`config.mk`:
```
export PLATFORM = ihp-sg13g2
export DESIGN_NAME = mvau_stream_out_buffer
export DESIGN_NICKNAME = d
export VERILOG_FILES = /design/src/rtl/mvau_stream_out_buffer.sv
export SDC_FILE = /design/constraint.sdc
export NUM_CORES = 1
export LEC_CHECK = 0
export BUFFER_PORTS_ARGS = -buffer_cell sg13g2_buf_2
export CORE_MARGIN = 18
export CORE_UTILIZATION = 32
export CTS_BUF_LIST = sg13g2_buf_4 sg13g2_buf_8
export CTS_CLUSTER_SIZE = 7
export DETAILED_ROUTE_END_ITERATION = 10
export PLACE_DENSITY_LB_ADDON = 0.08
export SYNTH_ARGS = -nofsm -noshare
export SYNTH_HDL_FRONTEND = slang
export SYNTH_SLANG_ARGS = --single-unit
```
`constraint.sdc`:
```
create_clock -name aclk -period 1.3 [get_ports aclk]
set_input_delay 0.065 -clock aclk [delete_from_list [all_inputs] [get_ports aclk]]
set_output_delay 0.065 -clock aclk [all_outputs]
set_load 0.01 [all_outputs]
```
`src/rtl/mvau_stream_out_buffer.sv`:
```
`default_nettype none
//------------------------------------------------------------------------------
// Module   : mvau_stream_out_buffer
// Purpose  : Output buffer behind the MVAU PE array/accumulators. Each completed
//            PE-wide accumulation pulse is captured into a small FIFO and
//            presented on a valid/ready stream. wait_rready tells the stream
//            control block that the head word is stalled, so it can halt
//            computation before this buffer overflows.
// Ports    : aclk, areset (sync, active-high)
//            in_v, in_data[PE*TA]      - accumulated word from PE array
//            rready                    - downstream ready
//            out_v, out_data[PE*TA]    - head of FIFO
//            wait_rready               - out_v & ~rready
//            full, count[DEPTH_T+1]    - occupancy status
//            ovf (only with MVAU_OUT_OVF_DET_EN) - sticky dropped-word flag
// Config   : define MVAU_OUT_OVF_DET_EN to add the ovf port and a drop assertion.
// Revision : 1.0 - initial release
//------------------------------------------------------------------------------
module mvau_stream_out_buffer #(
    parameter int PE      = 2,
    parameter int TA      = 16,
    parameter int DEPTH   = 2,
    parameter int DEPTH_T = 1
) (
    input  logic                 aclk,
    input  logic                 areset,
    input  logic                 in_v,
    input  logic [PE*TA-1:0]     in_data,
    input  logic                 rready,
    output logic                 out_v,
    output logic [PE*TA-1:0]     out_data,
    output logic                 wait_rready,
    output logic                 full,
`ifdef MVAU_OUT_OVF_DET_EN
    output logic                 ovf,
`endif
    output logic [DEPTH_T:0]     count
);

    localparam int               c_W     = PE * TA;
    localparam logic [DEPTH_T:0] c_DEPTH = DEPTH[DEPTH_T:0];

    // Storage and pointers; pointers wrap naturally at DEPTH_T bits.
    logic [c_W-1:0]     r_mem_q [DEPTH];
    logic [c_W-1:0]     w_mem_d [DEPTH];
    logic [DEPTH_T-1:0] r_wr_ptr_q, w_wr_ptr_d;
    logic [DEPTH_T-1:0] r_rd_ptr_q, w_rd_ptr_d;
    logic [DEPTH_T:0]   r_count_q,  w_count_d;

    logic w_push;
    logic w_pop;
    logic w_drop;

    // Status outputs come straight from registered occupancy, so out_data
    // has no combinational path from in_data.
    assign out_v       = (r_count_q != '0);
    assign full        = (r_count_q == c_DEPTH);
    assign count       = r_count_q;
    assign out_data    = r_mem_q[r_rd_ptr_q];
    assign wait_rready = out_v & ~rready;

    // A push is allowed into a full FIFO only when the head leaves the same cycle.
    assign w_pop  = out_v & rready;
    assign w_push = in_v & (~full | w_pop);
    assign w_drop = in_v & full & ~w_pop;

    always_comb begin
        w_mem_d    = r_mem_q;
        w_wr_ptr_d = r_wr_ptr_q;
        w_rd_ptr_d = r_rd_ptr_q;
        w_count_d  = r_count_q;
        if (w_push) begin
            w_mem_d[r_wr_ptr_q] = in_data;
            w_wr_ptr_d          = r_wr_ptr_q + 1'b1;
        end
        if (w_pop) begin
            w_rd_ptr_d = r_rd_ptr_q + 1'b1;
        end
        // Push and pop together leave the occupancy unchanged.
        case ({w_push, w_pop})
            2'b10:   w_count_d = r_count_q + 1'b1;
            2'b01:   w_count_d = r_count_q - 1'b1;
            default: w_count_d = r_count_q;
        endcase
    end

    always_ff @(posedge aclk) begin
        if (areset) begin
            r_wr_ptr_q <= '0;
            r_rd_ptr_q <= '0;
            r_count_q  <= '0;
            for (int i = 0; i < DEPTH; i++) begin
                r_mem_q[i] <= '0;
            end
        end else begin
            r_wr_ptr_q <= w_wr_ptr_d;
            r_rd_ptr_q <= w_rd_ptr_d;
            r_count_q  <= w_count_d;
            r_mem_q    <= w_mem_d;
        end
    end

`ifdef MVAU_OUT_OVF_DET_EN
    // Sticky overflow flag: a dropped word means the control block broke
    // its halt contract; only reset clears the evidence.
    logic r_ovf_q, w_ovf_d;

    always_comb begin
        w_ovf_d = r_ovf_q | w_drop;
    end

    always_ff @(posedge aclk) begin
        if (areset) begin
            r_ovf_q <= 1'b0;
        end else begin
            r_ovf_q <= w_ovf_d;
            assert (!w_drop);
        end
    end

    assign ovf = r_ovf_q;
`else
    // Without detection, dropped words are silently discarded.
    logic w_drop_unused;
    assign w_drop_unused = w_drop;
`endif

endmodule
`default_nettype wire

```
==> impl_results.rst, run 1 <==
.. list-table::
   :header-rows: 1

   * - Metric
     - Value
   * - Cell row count
     - 37
   * - Sink of the worst hold path
     - r_mem_q[36]$_SDFFE_PP0P_
   * - # nets final
     - 521
   * - Number of gates resized after cts
     - 0
   * - Total congestion overflow after global routing
     - 0
   * - Total routing resource utilization after global routing
     - 0.05098
   * - Setup slack after placement
     - approximately 130 ps
   * - Total of buffers placed on input and output ports
     - 72
   * - Clock latency on the worst-skew pair
     - approximately 230 ps
   * - Synthesized instance count
     - between 300 and 400
   * - Hold_buf cts
     - 0
   * - Setup slack of the critical path after layout
     - around 130 ps
   * - Relative max-transition margin
     - 0.8833
   * - Clock tree from TritonCTS
     - built
   * - Mean instance size in the synthesized netlist
     - between 20 and 25 um2
   * - Worst Path Class, Setup
     - flip-flop to output port
   * - CP Cell Sequence
     - buf_1 -> mux2_1 -> buf_2
   * - Routability Congestion
     - around 0.5
   * - Largest net degree at the start of global routing
     - 17
   * - Final ANT Viol Nets
     - 0
   * - Critical Path Source Type
     - flip-flop
   * - Layout cell share with drive strength beyond 1
     - 0.2222
   * - Achievable frequency
     - approximately 0.86 GHz
   * - Number of cell instances on the worst register-to-register path
     - 5
   * - Total vias in the final route
     - ~2400
   * - RR Startpoint
     - count[0]$_SDFFE_PP0P_
   * - Wire length on Metal2
     - 6.101 mm
   * - Transition time at the pin with the least slew margin
     - between 200 and 300 ps
   * - Max layer used
     - Metal4
   * - CTS H-tree depth
     - 4
   * - Drt first-iter violations
     - 51
   * - Die span in y
     - between 150 and 200 um
   * - Total wirelength of the detailed-routed design
     - ~12 mm
   * - Die Outline Area
     - around 32000 um2
   * - Total power density per cell area
     - roughly 630 nW/um2
   * - Status
     - finished, violations left
   * - Family of cells with the greatest summed delay on the critical path
     - buffers and inverters
   * - Yosys warning total
     - 1
   * - Library cells used by synthesis
     - 25
   * - Initial core utilization
     - 0.3291
   * - Max-fanout violation count
     - 1
   * - Startpoint of the tightest hold check path
     - in_data[4]
   * - Fin Hold WS
     - roughly 110 ps
   * - Leakage component of the power
     - slightly below 800 nW
   * - Clock-pin slew of the registers on the worst-case setup and hold paths
     - roughly 30 ps
   * - Final worst path period need
     - 1169 ps
   * - Routed length per placed instance
     - ~23 um
   * - Tap cell instance count
     - 0
   * - Reg2reg end
     - r_mem_q[46]$_SDFFE_PP0P_
   * - Maximum capacitance violations
     - 0
   * - Share of Yosys cell area claimed by the top area cell type
     - 0.5059
   * - Pins Over Slew Limit
     - 0
   * - Max clock buf depth
     - 2
   * - Slowest stage cell on the critical path
     - sg13g2_dfrbpq_1
   * - Buffering stage count on the worst path with inverters included
     - 2
   * - Wire length of the first global-routing pass
     - between 15 and 20 mm
   * - Maximum resistive drop on vdd
     - 4743 uV
   * - Cell type with the largest total area after synthesis
     - sg13g2_dfrbpq_1
   * - Total standard cell area after synthesis
     - about 6600 um2
   * - Number of antenna violations at the first check in global routing
     - 0
   * - Worst min path class
     - primary input to flip-flop
   * - Sum of negative setup slack
     - 0 ps
   * - Sequential-to-total area share from yosys stat
     - 0.5059
   * - Setup Buffers After CTS
     - 0
   * - Cts bufs inserted
     - 17
   * - Portion of the clock cycle consumed by the worst path in the final layout
     - 0.8994
   * - Final-layout fill cell count
     - about 1300
   * - Largest clock skew in the final design
     - 4.487 ps
   * - Largest stage delay on the critical path
     - ~280 ps
   * - Most frequent standard cell in the layout excluding fill and tap cells
     - sg13g2_nor2b_1
   * - Sinks on the clock net
     - just under 70
   * - Chip Width
     - 179.4 um
   * - Unrepaired setup endpoints after global routing
     - no
   * - Buffer type at the clock tree root
     - sg13g2_buf_8
   * - Worst hold stages
     - 3
   * - Top library cells by usage in the layout, fill and taps aside
     - 99 x sg13g2_nor2b_1, 90 x sg13g2_mux2_1, 77 x sg13g2_buf_2
   * - Metal3 WL post-DR
     - between 5 and 6 mm
   * - Via count of the first global-routing pass
     - 2794
   * - Required time at the endpoint of the critical path
     - 1240 ps
   * - Ranking of synthesized cells by area
     - sg13g2_dfrbpq_1 51%, sg13g2_mux2_1 25%, sg13g2_nor2b_1 14%, sg13g2_mux2_2 2.1%, sg13g2_buf_16 2.1%
   * - Reg-to-reg slack, setup
     - ~150 ps
   * - HPWL Detailed
     - between 8 and 9 mm
   * - Critical path peak fanout
     - 8
   * - 1st-pass router iterations
     - 4
   * - Crit path capture type
     - output port
   * - Arrival time at the worst endpoint
     - 1100 ps
   * - Post-route DRC violation count
     - 0
   * - Total count of hold-check failures in the final report
     - 0
   * - I/O Pins
     - 73
   * - Finish-stage setup viols
     - 0
   * - Violations in the final reports
     - fanout limit
   * - Metal4 wirelength from detailed routing
     - about 17 um
   * - Number of antenna cells inserted
     - 0
   * - Signed area change from the synthesized netlist to the final layout
     - 24.58%
   * - Placeable Area
     - around 20000 um2
   * - Number of flip-flops and latches in the synthesized netlist
     - just under 70
   * - Post-DR vias/cell
     - between 4 and 5
## flip-flops by register name (all words and copies together), names as in the netlist
| register | cells |
|---|---|
| r_rd_ptr_q | 1 |
| count | 2 |
| r_mem_q | 64 |
| r_wr_ptr_q | 1 |
## cells by family (layout without fill, tap and decap cells)
group,count (synthesis),after routing,share of synthesized area
flops,68,68,0.5059
simple gates,113,113,0.1562
mux,97,97,0.2692
xor+xnor,1,1,0.002204
other cells,1,68,0.001102
compound gates,7,7,0.01102
buf+inv,24,141,0.05428
## worst max path at each step
stage                            startpoint                        to  slack [ps]  cells after the start
floorplan             count[0]$_SDFFE_PP0P_  r_mem_q[18]$_SDFFE_PP0P_         290                      5
global placement      count[0]$_SDFFE_PP0P_  r_mem_q[40]$_SDFFE_PP0P_         170                      5
detailed placement    count[0]$_SDFFE_PP0P_  r_mem_q[39]$_SDFFE_PP0P_         130                      5
CTS                 r_rd_ptr_q$_SDFFE_PP0P_               out_data[0]          60                      3
global route        r_rd_ptr_q$_SDFFE_PP0P_              out_data[10]          20                      3
finish              r_rd_ptr_q$_SDFFE_PP0P_               out_data[0]         130                      3
## cell type report
type | count | area [um2] | area share
Tie cell | 68 | 493.5 | 0.06016
Sequential cell | 68 | 3331 | 0.4061
Timing Repair Buffer | 110 | 1011 | 0.1232
Clock buffer | 17 | 401.0 | 0.04888
Clock inverter | 12 | 65.32 | 0.007963
Multi-Input combinational cell | 218 | 2889 | 0.3521
Inverter | 2 | 12.70 | 0.001548
## layer usage
layer | vias to the layer above | GRT usage
Metal1 | 1388 | -
Metal2 | 1030 | 0.1188
Metal3 | 8 | 0.08818
Metal4 | 0 | 0
Metal5 | - | 0
## Yosys cell counts, drive strengths merged
| library cell | number |
|---|---|
| mux2 | 97 |
| xor2 | 1 |
| o21ai | 3 |
| inv | 2 |
| nand3b | 1 |
| a21o | 1 |
| nand2 | 2 |
| nor2 | 3 |
| dfrbpq | 68 |
| and2 | 1 |
| nor4 | 1 |
| buf | 22 |
| nand2b | 4 |
| tiehi | 1 |
| nor2b | 99 |
| nand3 | 1 |
| a21oi | 3 |
| or2 | 1 |
## per-stage QoR
step | utilization | instances | total power, mW | cell area (um2)
floorplan | - | 378 | 3.477 | 7071
global placement | 0.3864 | 465 | 3.635 | 7729
detailed placement | 0.3867 | 466 | 3.638 | 7737
CTS | 0.4100 | 495 | 5.258 | 8203
global route | 0.4100 | 495 | 5.409 | 8203
finish | 0.4100 | 495 | 5.194 | 8203
## report_power, final
group	internal (mW)	switching, mW
combinational	0.345	0.230
clock	0.978	0.616
sequential	2.99	0.0392
total	4.31	0.885
## worst reg2reg max path: stages, from the launching register on
cell	delay, ps
sg13g2_dfrbpq_1	230
sg13g2_nand2b_2	150
sg13g2_o21ai_1	130
sg13g2_buf_2	160
sg13g2_buf_2	180
sg13g2_mux2_1	190
No activity file was read; power rests on OpenSTA's default activity.
==> inputs of run 2 (changes only) <==
Settings changed: BUFFER_PORTS_ARGS -buffer_cell sg13g2_buf_2 to default, DONT_BUFFER_PORTS from default to 1, PLACE_DENSITY from default to 0.56, PLACE_DENSITY_LB_ADDON 0.08 to default.
==> run 2 against run 1 <==
Against the previous run: the flow still finishes with violations (fanout limit); fmax grew 4.4%; register-to-register slack gained 70 ps; cell area shrank 9.8%; non-clock buffer count shrank 91; core utilization shrank 4.0 points; critical path type unchanged; largest cell class unchanged; largest power group unchanged.
==> impl_results.rst, run 2 (synthesized netlist as in run 1, its figures left out) <==
.. list-table::
   :header-rows: 1

   * - Metric
     - Value
   * - Status
     - finished, violations left
   * - Violations in the final reports
     - fanout limit
   * - Worst Path Class, Setup
     - flip-flop to output port
   * - Total wirelength of the detailed-routed design
     - 10.55 mm
   * - Number of antenna cells inserted
     - 0
   * - Final-layout fill cell count
     - between 1000 and 1500
   * - Leakage component of the power
     - 823.8 nW
   * - Post-route DRC violation count
     - 0
   * - Largest stage delay on the critical path
     - 250 ps
   * - Global routing Metal2 resource utilization
     - 0.1053
   * - Largest net degree at the start of global routing
     - 100
   * - Die Outline Area
     - ~32000 um2
   * - Family of cells with the greatest summed delay on the critical path
     - buffers and inverters
   * - Total congestion overflow after global routing
     - 0
   * - Most heavily used metal layer in global routing
     - Metal2
   * - Top library cells by usage in the layout, fill and taps aside
     - 99 x sg13g2_nor2b_1, 90 x sg13g2_mux2_1, 68 x sg13g2_dfrbpq_1, 68 x sg13g2_tiehi, 20 x sg13g2_buf_8
   * - # nets final
     - 430
   * - 1st-pass router iterations
     - 4
   * - CTS H-tree depth
     - 4
   * - Metal3 demand-to-capacity share in global routing
     - 0.08402
   * - Max clock buf depth
     - 2
   * - Achievable frequency
     - between 0.8 and 0.9 GHz
   * - Design Area, Final
     - between 7000 and 8000 um2
   * - Total of buffers placed on input and output ports
     - 0
   * - Total vias in the final route
     - ~2100
   * - Largest clock skew in the final design
     - 8.306 ps
   * - Via count of the first global-routing pass
     - around 2500
   * - Flip-flop count of the largest register, all copies and words added
     - between 60 and 70
   * - HPWL Detailed
     - ~7.6 mm
   * - Clock-pin slew of the registers on the worst-case setup and hold paths
     - around 30 ps
   * - Drt first-iter violations
     - just under 90
   * - Total routing resource utilization after global routing
     - 0.04685
   * - Finish-stage setup viols
     - 0
   * - Most frequent standard cell in the layout excluding fill and tap cells
     - sg13g2_nor2b_1
   * - Sinks on the clock net
     - 68
   * - Most flops, register
     - r_mem_q
   * - Critical path peak fanout
     - 6
   * - Clock latency on the worst-skew pair
     - 230 ps
   * - Buffering stage count on the worst path with inverters included
     - 2
   * - Placeable Area
     - roughly 20000 um2
   * - Buffer type at the clock tree root
     - sg13g2_buf_8
   * - Slowest stage cell on the critical path
     - sg13g2_dfrbpq_1
   * - Initial core utilization
     - 0.3291
   * - Post-DR vias/cell
     - between 5 and 6
   * - Maximum capacitance violations
     - 0
   * - Layout cell share with drive strength beyond 1
     - 0.09406
   * - Worst min path class
     - primary input to flip-flop
   * - Number of non-filler instances in the completed layout
     - between 400 and 500
   * - Routability Congestion
     - 0.5244
   * - Wire length of the first global-routing pass
     - approximately 16 mm
   * - Instance count after placement with tap cells included
     - ~370
   * - Critical Path Source Type
     - flip-flop
   * - Pins Over Slew Limit
     - 0
   * - I/O Pins
     - 73
   * - Arrival time at the worst endpoint
     - approximately 1100 ps
   * - Metal4 capacity usage during global routing
     - 0
   * - Total count of hold-check failures in the final report
     - 0
   * - Final cell utilization of the core
     - 0.3699
   * - Relative max-transition margin
     - 0.8850
   * - Final ANT Viol Nets
     - 0
   * - Portion of the clock cycle consumed by the worst path in the final layout
     - 0.8614
   * - Chip Width
     - 179.4 um
   * - Cts bufs inserted
     - 17
   * - Routed length per placed instance
     - roughly 26 um
   * - Crit path capture type
     - output port
   * - Max-fanout violation count
     - 1
   * - Required time at the endpoint of the critical path
     - approximately 1200 ps
   * - Number of antenna violations at the first check in global routing
     - 0
   * - Sum of negative setup slack
     - 0 ps
   * - Area after DPL
     - around 7000 um2
   * - Clock tree from TritonCTS
     - built
   * - Signed area change from the synthesized netlist to the final layout
     - 12.40%
   * - Final worst path period need
     - roughly 1100 ps
   * - Die span in y
     - 179.4 um
   * - Number of gates resized after cts
     - 0
   * - Unrepaired setup endpoints after global routing
     - no
   * - Tap cell instance count
     - 0
   * - Transition time at the pin with the least slew margin
     - about 290 ps
   * - Maximum resistive drop on vdd
     - about 4600 uV
   * - Total power density per cell area
     - around 700 nW/um2
   * - CP Cell Sequence
     - buf_2 -> buf_1 -> mux2_1
   * - Cell row count
     - 37
run 2: cell types whose count changed in the layout (fill, tap and decap cells not counted), sizes merged:
cell	delta
dlygate4sd3	+1
buf	-92
run 2: worst paths after layout:
check	from	cells after the start	to	slack (ps)
worst max-delay path	r_rd_ptr_q$_SDFFE_PP0P_	3	out_data[27]	180
worst min-delay path	areset	2	r_mem_q[29]$_SDFFE_PP0P_	5
worst max register to register	count[0]$_SDFFE_PP0P_	5	r_mem_q[50]$_SDFFE_PP0P_	220
worst min register to register	r_mem_q[29]$_SDFFE_PP0P_	2	r_mem_q[29]$_SDFFE_PP0P_	380
run 2: final cells by class:
| type | count | area [um2] | area share |
|---|---|---|---|
| inverter | 2 | 12.70 | 0.001716 |
| tie | 68 | 493.5 | 0.06668 |
| multi-input combinational | 218 | 2889 | 0.3903 |
| timing repair buffer | 19 | 208.7 | 0.02819 |
| clock buffer | 17 | 401.0 | 0.05418 |
| sequential | 68 | 3331 | 0.4501 |
| clock inverter | 12 | 65.32 | 0.008826 |
run 2: routing by layer:
metal	routed length, um	vias to the layer above
Metal5	0	-
Metal4	19	0
Metal3	5281	10
Metal2	5245	929
Metal1	-	1194
run 2: what timing repair did:
item | 4_1_cts | 5_1_grt
hold buffers | 1 | 0
hold endpoints to repair | 3 | 0
setup buffers | 0 | 0
run 2: through the flow:
stage                     hold slack (ps)  setup slack, ps  power [mW]
after floorplan                     235.2            291.1       3.477
after global placement              157.3            206.7       3.497
after detailed placement            166.9            211.6       3.502
after CTS                           6.430            95.44       5.108
after global routing               0.2935            49.72       5.243
final                               5.350            180.2       5.044
run 2: power breakdown:
group | internal, mW | switching, mW | total (mW)
Sequential | 2.99 | 0.0359 | 3.02
Combinational | 0.267 | 0.183 | 0.450
Clock | 0.977 | 0.594 | 1.57
==> inputs of run 3 (changes only) <==
Settings changed: PLACE_DENSITY 0.56 to 0.58.
Clock period 1.3 ns to 0.9 ns, I/O delays scaled along.
==> run 3 against run 2 <==
Against the previous run: the flow finishes with violations (hold timing, fanout limit, setup timing); wire length grew 7.9%; sequential cell count did not move; critical endpoint is now r_mem_q[34]$_SDFFE_PP0P_; sequential power grew 45%; combinational power is 77% higher.
==> impl_results.rst, run 3 (synthesized netlist as in run 1, its figures left out) <==
.. list-table::
   :header-rows: 1

   * - Metric
     - Value
   * - # nets final
     - around 460
   * - Die span in y
     - roughly 180 um
   * - Final cell utilization of the core
     - 0.4000
   * - Sink of the worst hold path
     - r_mem_q[60]$_SDFFE_PP0P_
   * - Cell row count
     - 37
   * - Design Area, Final
     - around 8000 um2
   * - 1st-pass router iterations
     - 4
   * - Routed length per placed instance
     - 26.34 um
   * - Max clock buf depth
     - 2
   * - Required time at the endpoint of the critical path
     - slightly above 1000 ps
   * - Total of buffers placed on input and output ports
     - 0
   * - Fin Hold WS
     - -5.481 ps
   * - Clock-pin slew of the registers on the worst-case setup and hold paths
     - 30 ps
   * - Number of antenna cells inserted
     - 0
   * - Cts bufs inserted
     - 17
   * - Max-fanout violation count
     - 1
   * - CTS H-tree depth
     - 4
   * - Total congestion overflow after global routing
     - 0
   * - Initial core utilization
     - 0.3291
   * - Buffer type at the clock tree root
     - sg13g2_buf_8
   * - Worst hold stages
     - 2
   * - Clock tree from TritonCTS
     - built
   * - Total wirelength of the detailed-routed design
     - around 11 mm
   * - Sum of internal, switching and leakage power
     - between 7 and 8 mW
   * - Wire length of the first global-routing pass
     - 17.22 mm
   * - Relative max-transition margin
     - 0.9362
   * - Area after DPL
     - roughly 7100 um2
   * - Final-layout fill cell count
     - 1213
   * - Reg-to-reg slack, setup
     - -50 ps
   * - Reg2reg end
     - r_mem_q[34]$_SDFFE_PP0P_
   * - Most frequent standard cell in the layout excluding fill and tap cells
     - sg13g2_nor2b_1
   * - Final worst path period need
     - approximately 950 ps
   * - Number of antenna violations at the first check in global routing
     - 0
   * - Placeable Area
     - 20010 um2
   * - Largest clock skew in the final design
     - about 3.3 ps
   * - Pins Over Slew Limit
     - 0
   * - Total count of hold-check failures in the final report
     - 1
   * - Startpoint of the tightest hold check path
     - areset
   * - Sum of negative setup slack
     - -1467 ps
   * - Final ANT Viol Nets
     - 0
   * - Unrepaired setup endpoints after global routing
     - yes
   * - Flip-flop count of the largest register, all copies and words added
     - 64
   * - Tap cell instance count
     - 0
   * - Total power density per cell area
     - approximately 940 nW/um2
   * - I/O Pins
     - 73
   * - Setup slack of the critical path after layout
     - -50.51 ps
   * - Leakage component of the power
     - 802.1 nW
   * - Routability Congestion
     - between 0.5 and 0.6
   * - Signed area change from the synthesized netlist to the final layout
     - 21.52%
   * - Violations in the final reports
     - hold timing, fanout limit, setup timing
   * - Transition time at the pin with the least slew margin
     - around 160 ps
   * - Most flops, register
     - r_mem_q
   * - Clock latency on the worst-skew pair
     - approximately 230 ps
   * - Total vias in the final route
     - between 2000 and 2500
   * - Sinks on the clock net
     - about 70
   * - Layout cell share with drive strength beyond 1
     - 0.1389
   * - Post-route DRC violation count
     - 0
   * - RR Startpoint
     - count[0]$_SDFFE_PP0P_
   * - Crit path capture type
     - flip-flop
   * - Via count of the first global-routing pass
     - approximately 2600
   * - Worst Path Class, Setup
     - flip-flop to flip-flop
   * - Status
     - finished, violations left
   * - Maximum capacitance violations
     - 0
   * - Maximum resistive drop on vdd
     - 21780 uV
   * - Finish-stage setup viols
     - 49
   * - Portion of the clock cycle consumed by the worst path in the final layout
     - 1.056
   * - Chip Width
     - 179.4 um
   * - Achievable frequency
     - around 1.1 GHz
   * - Number of cell instances on the worst register-to-register path
     - 5
   * - Arrival time at the worst endpoint
     - between 1000 and 1500 ps
   * - Total routing resource utilization after global routing
     - 0.04879
   * - Top library cells by usage in the layout, fill and taps aside
     - 99 x sg13g2_nor2b_1, 80 x sg13g2_mux2_1, 68 x sg13g2_tiehi
   * - HPWL Detailed
     - around 7.7 mm
   * - Critical Path Source Type
     - flip-flop
   * - Post-DR vias/cell
     - approximately 5.2
   * - Largest net degree at the start of global routing
     - 100
   * - Die Outline Area
     - about 32000 um2
   * - Drt first-iter violations
     - approximately 70
   * - Critical path peak fanout
     - 8
   * - Worst min path class
     - primary input to flip-flop
==> run 3: what timing repair did <==
action	CTS	global route
setup buffers	4	9
gates cloned	0	0
setup endpoints to repair	79	90
hold buffers	3	7
gates resized for setup	17	11
endpoints found under the hold margin	4	1
pin swaps	1	0
==> run 3: report_power, final <==
part | internal, mW | switching [mW]
combinational | 0.513 | 0.285
clock | 1.42 | 0.921
sequential | 4.31 | 0.0560
total | 6.25 | 1.26
==> run 3: worst max-delay path by stage <==
stage | start | to | slack, ps | cells past startpoint
finish | count[0]$_SDFFE_PP0P_ | r_mem_q[34]$_SDFFE_PP0P_ | -50 | 5
detailed placement | count[0]$_SDFFE_PP0P_ | r_mem_q[61]$_SDFFE_PP0P_ | -70 | 5
CTS | count[0]$_SDFFE_PP0P_ | r_mem_q[46]$_SDFFE_PP0P_ | -70 | 5
global placement | count[0]$_SDFFE_PP0P_ | r_mem_q[45]$_SDFFE_PP0P_ | -50 | 5
global route | count[0]$_SDFFE_PP0P_ | r_mem_q[46]$_SDFFE_PP0P_ | -120 | 5
floorplan | count[0]$_SDFFE_PP0P_ | r_mem_q[18]$_SDFFE_PP0P_ | -50 | 5
==> run 3: layout make-up <==
type,count,area [um2],share of cell area
Sequential cell,68,3337,0.4170
Multi-Input combinational cell,218,2907,0.3633
Timing Repair Buffer,44,769.3,0.09615
Tie cell,68,493.5,0.06168
Clock buffer,17,401.0,0.05011
Clock inverter,15,81.65,0.01020
Inverter,2,12.70,0.001587
==> run 3: worst max-delay path, cell delays in order, from the launching register on <==
cell             delay (ps)
sg13g2_dfrbpq_2         180
sg13g2_nand2b_2         120
sg13g2_o21ai_1          130
sg13g2_buf_4            170
sg13g2_buf_16            90
sg13g2_mux2_1           150
==> run 3: per-stage QoR <==
step           instances  setup slack (ps)
2_1_floorplan        378            -47.89
3_3_place_gp         377            -45.66
3_5_place_dp         377            -66.14
4_1_cts              416            -74.15
5_1_grt              432            -115.4
6_report             432            -50.51
==> run 3: per-layer routing <==
metal | vias up | part of all wire | GRT usage | wire [um]
Metal2 | 979 | 0.52 | 0.1128 | 5941
Metal4 | 0 | 0.00079 | 0 | 9
Metal1 | 1254 | - | - | -
Metal3 | 4 | 0.48 | 0.08511 | 5430
Metal5 | - | 0 | 0 | 0
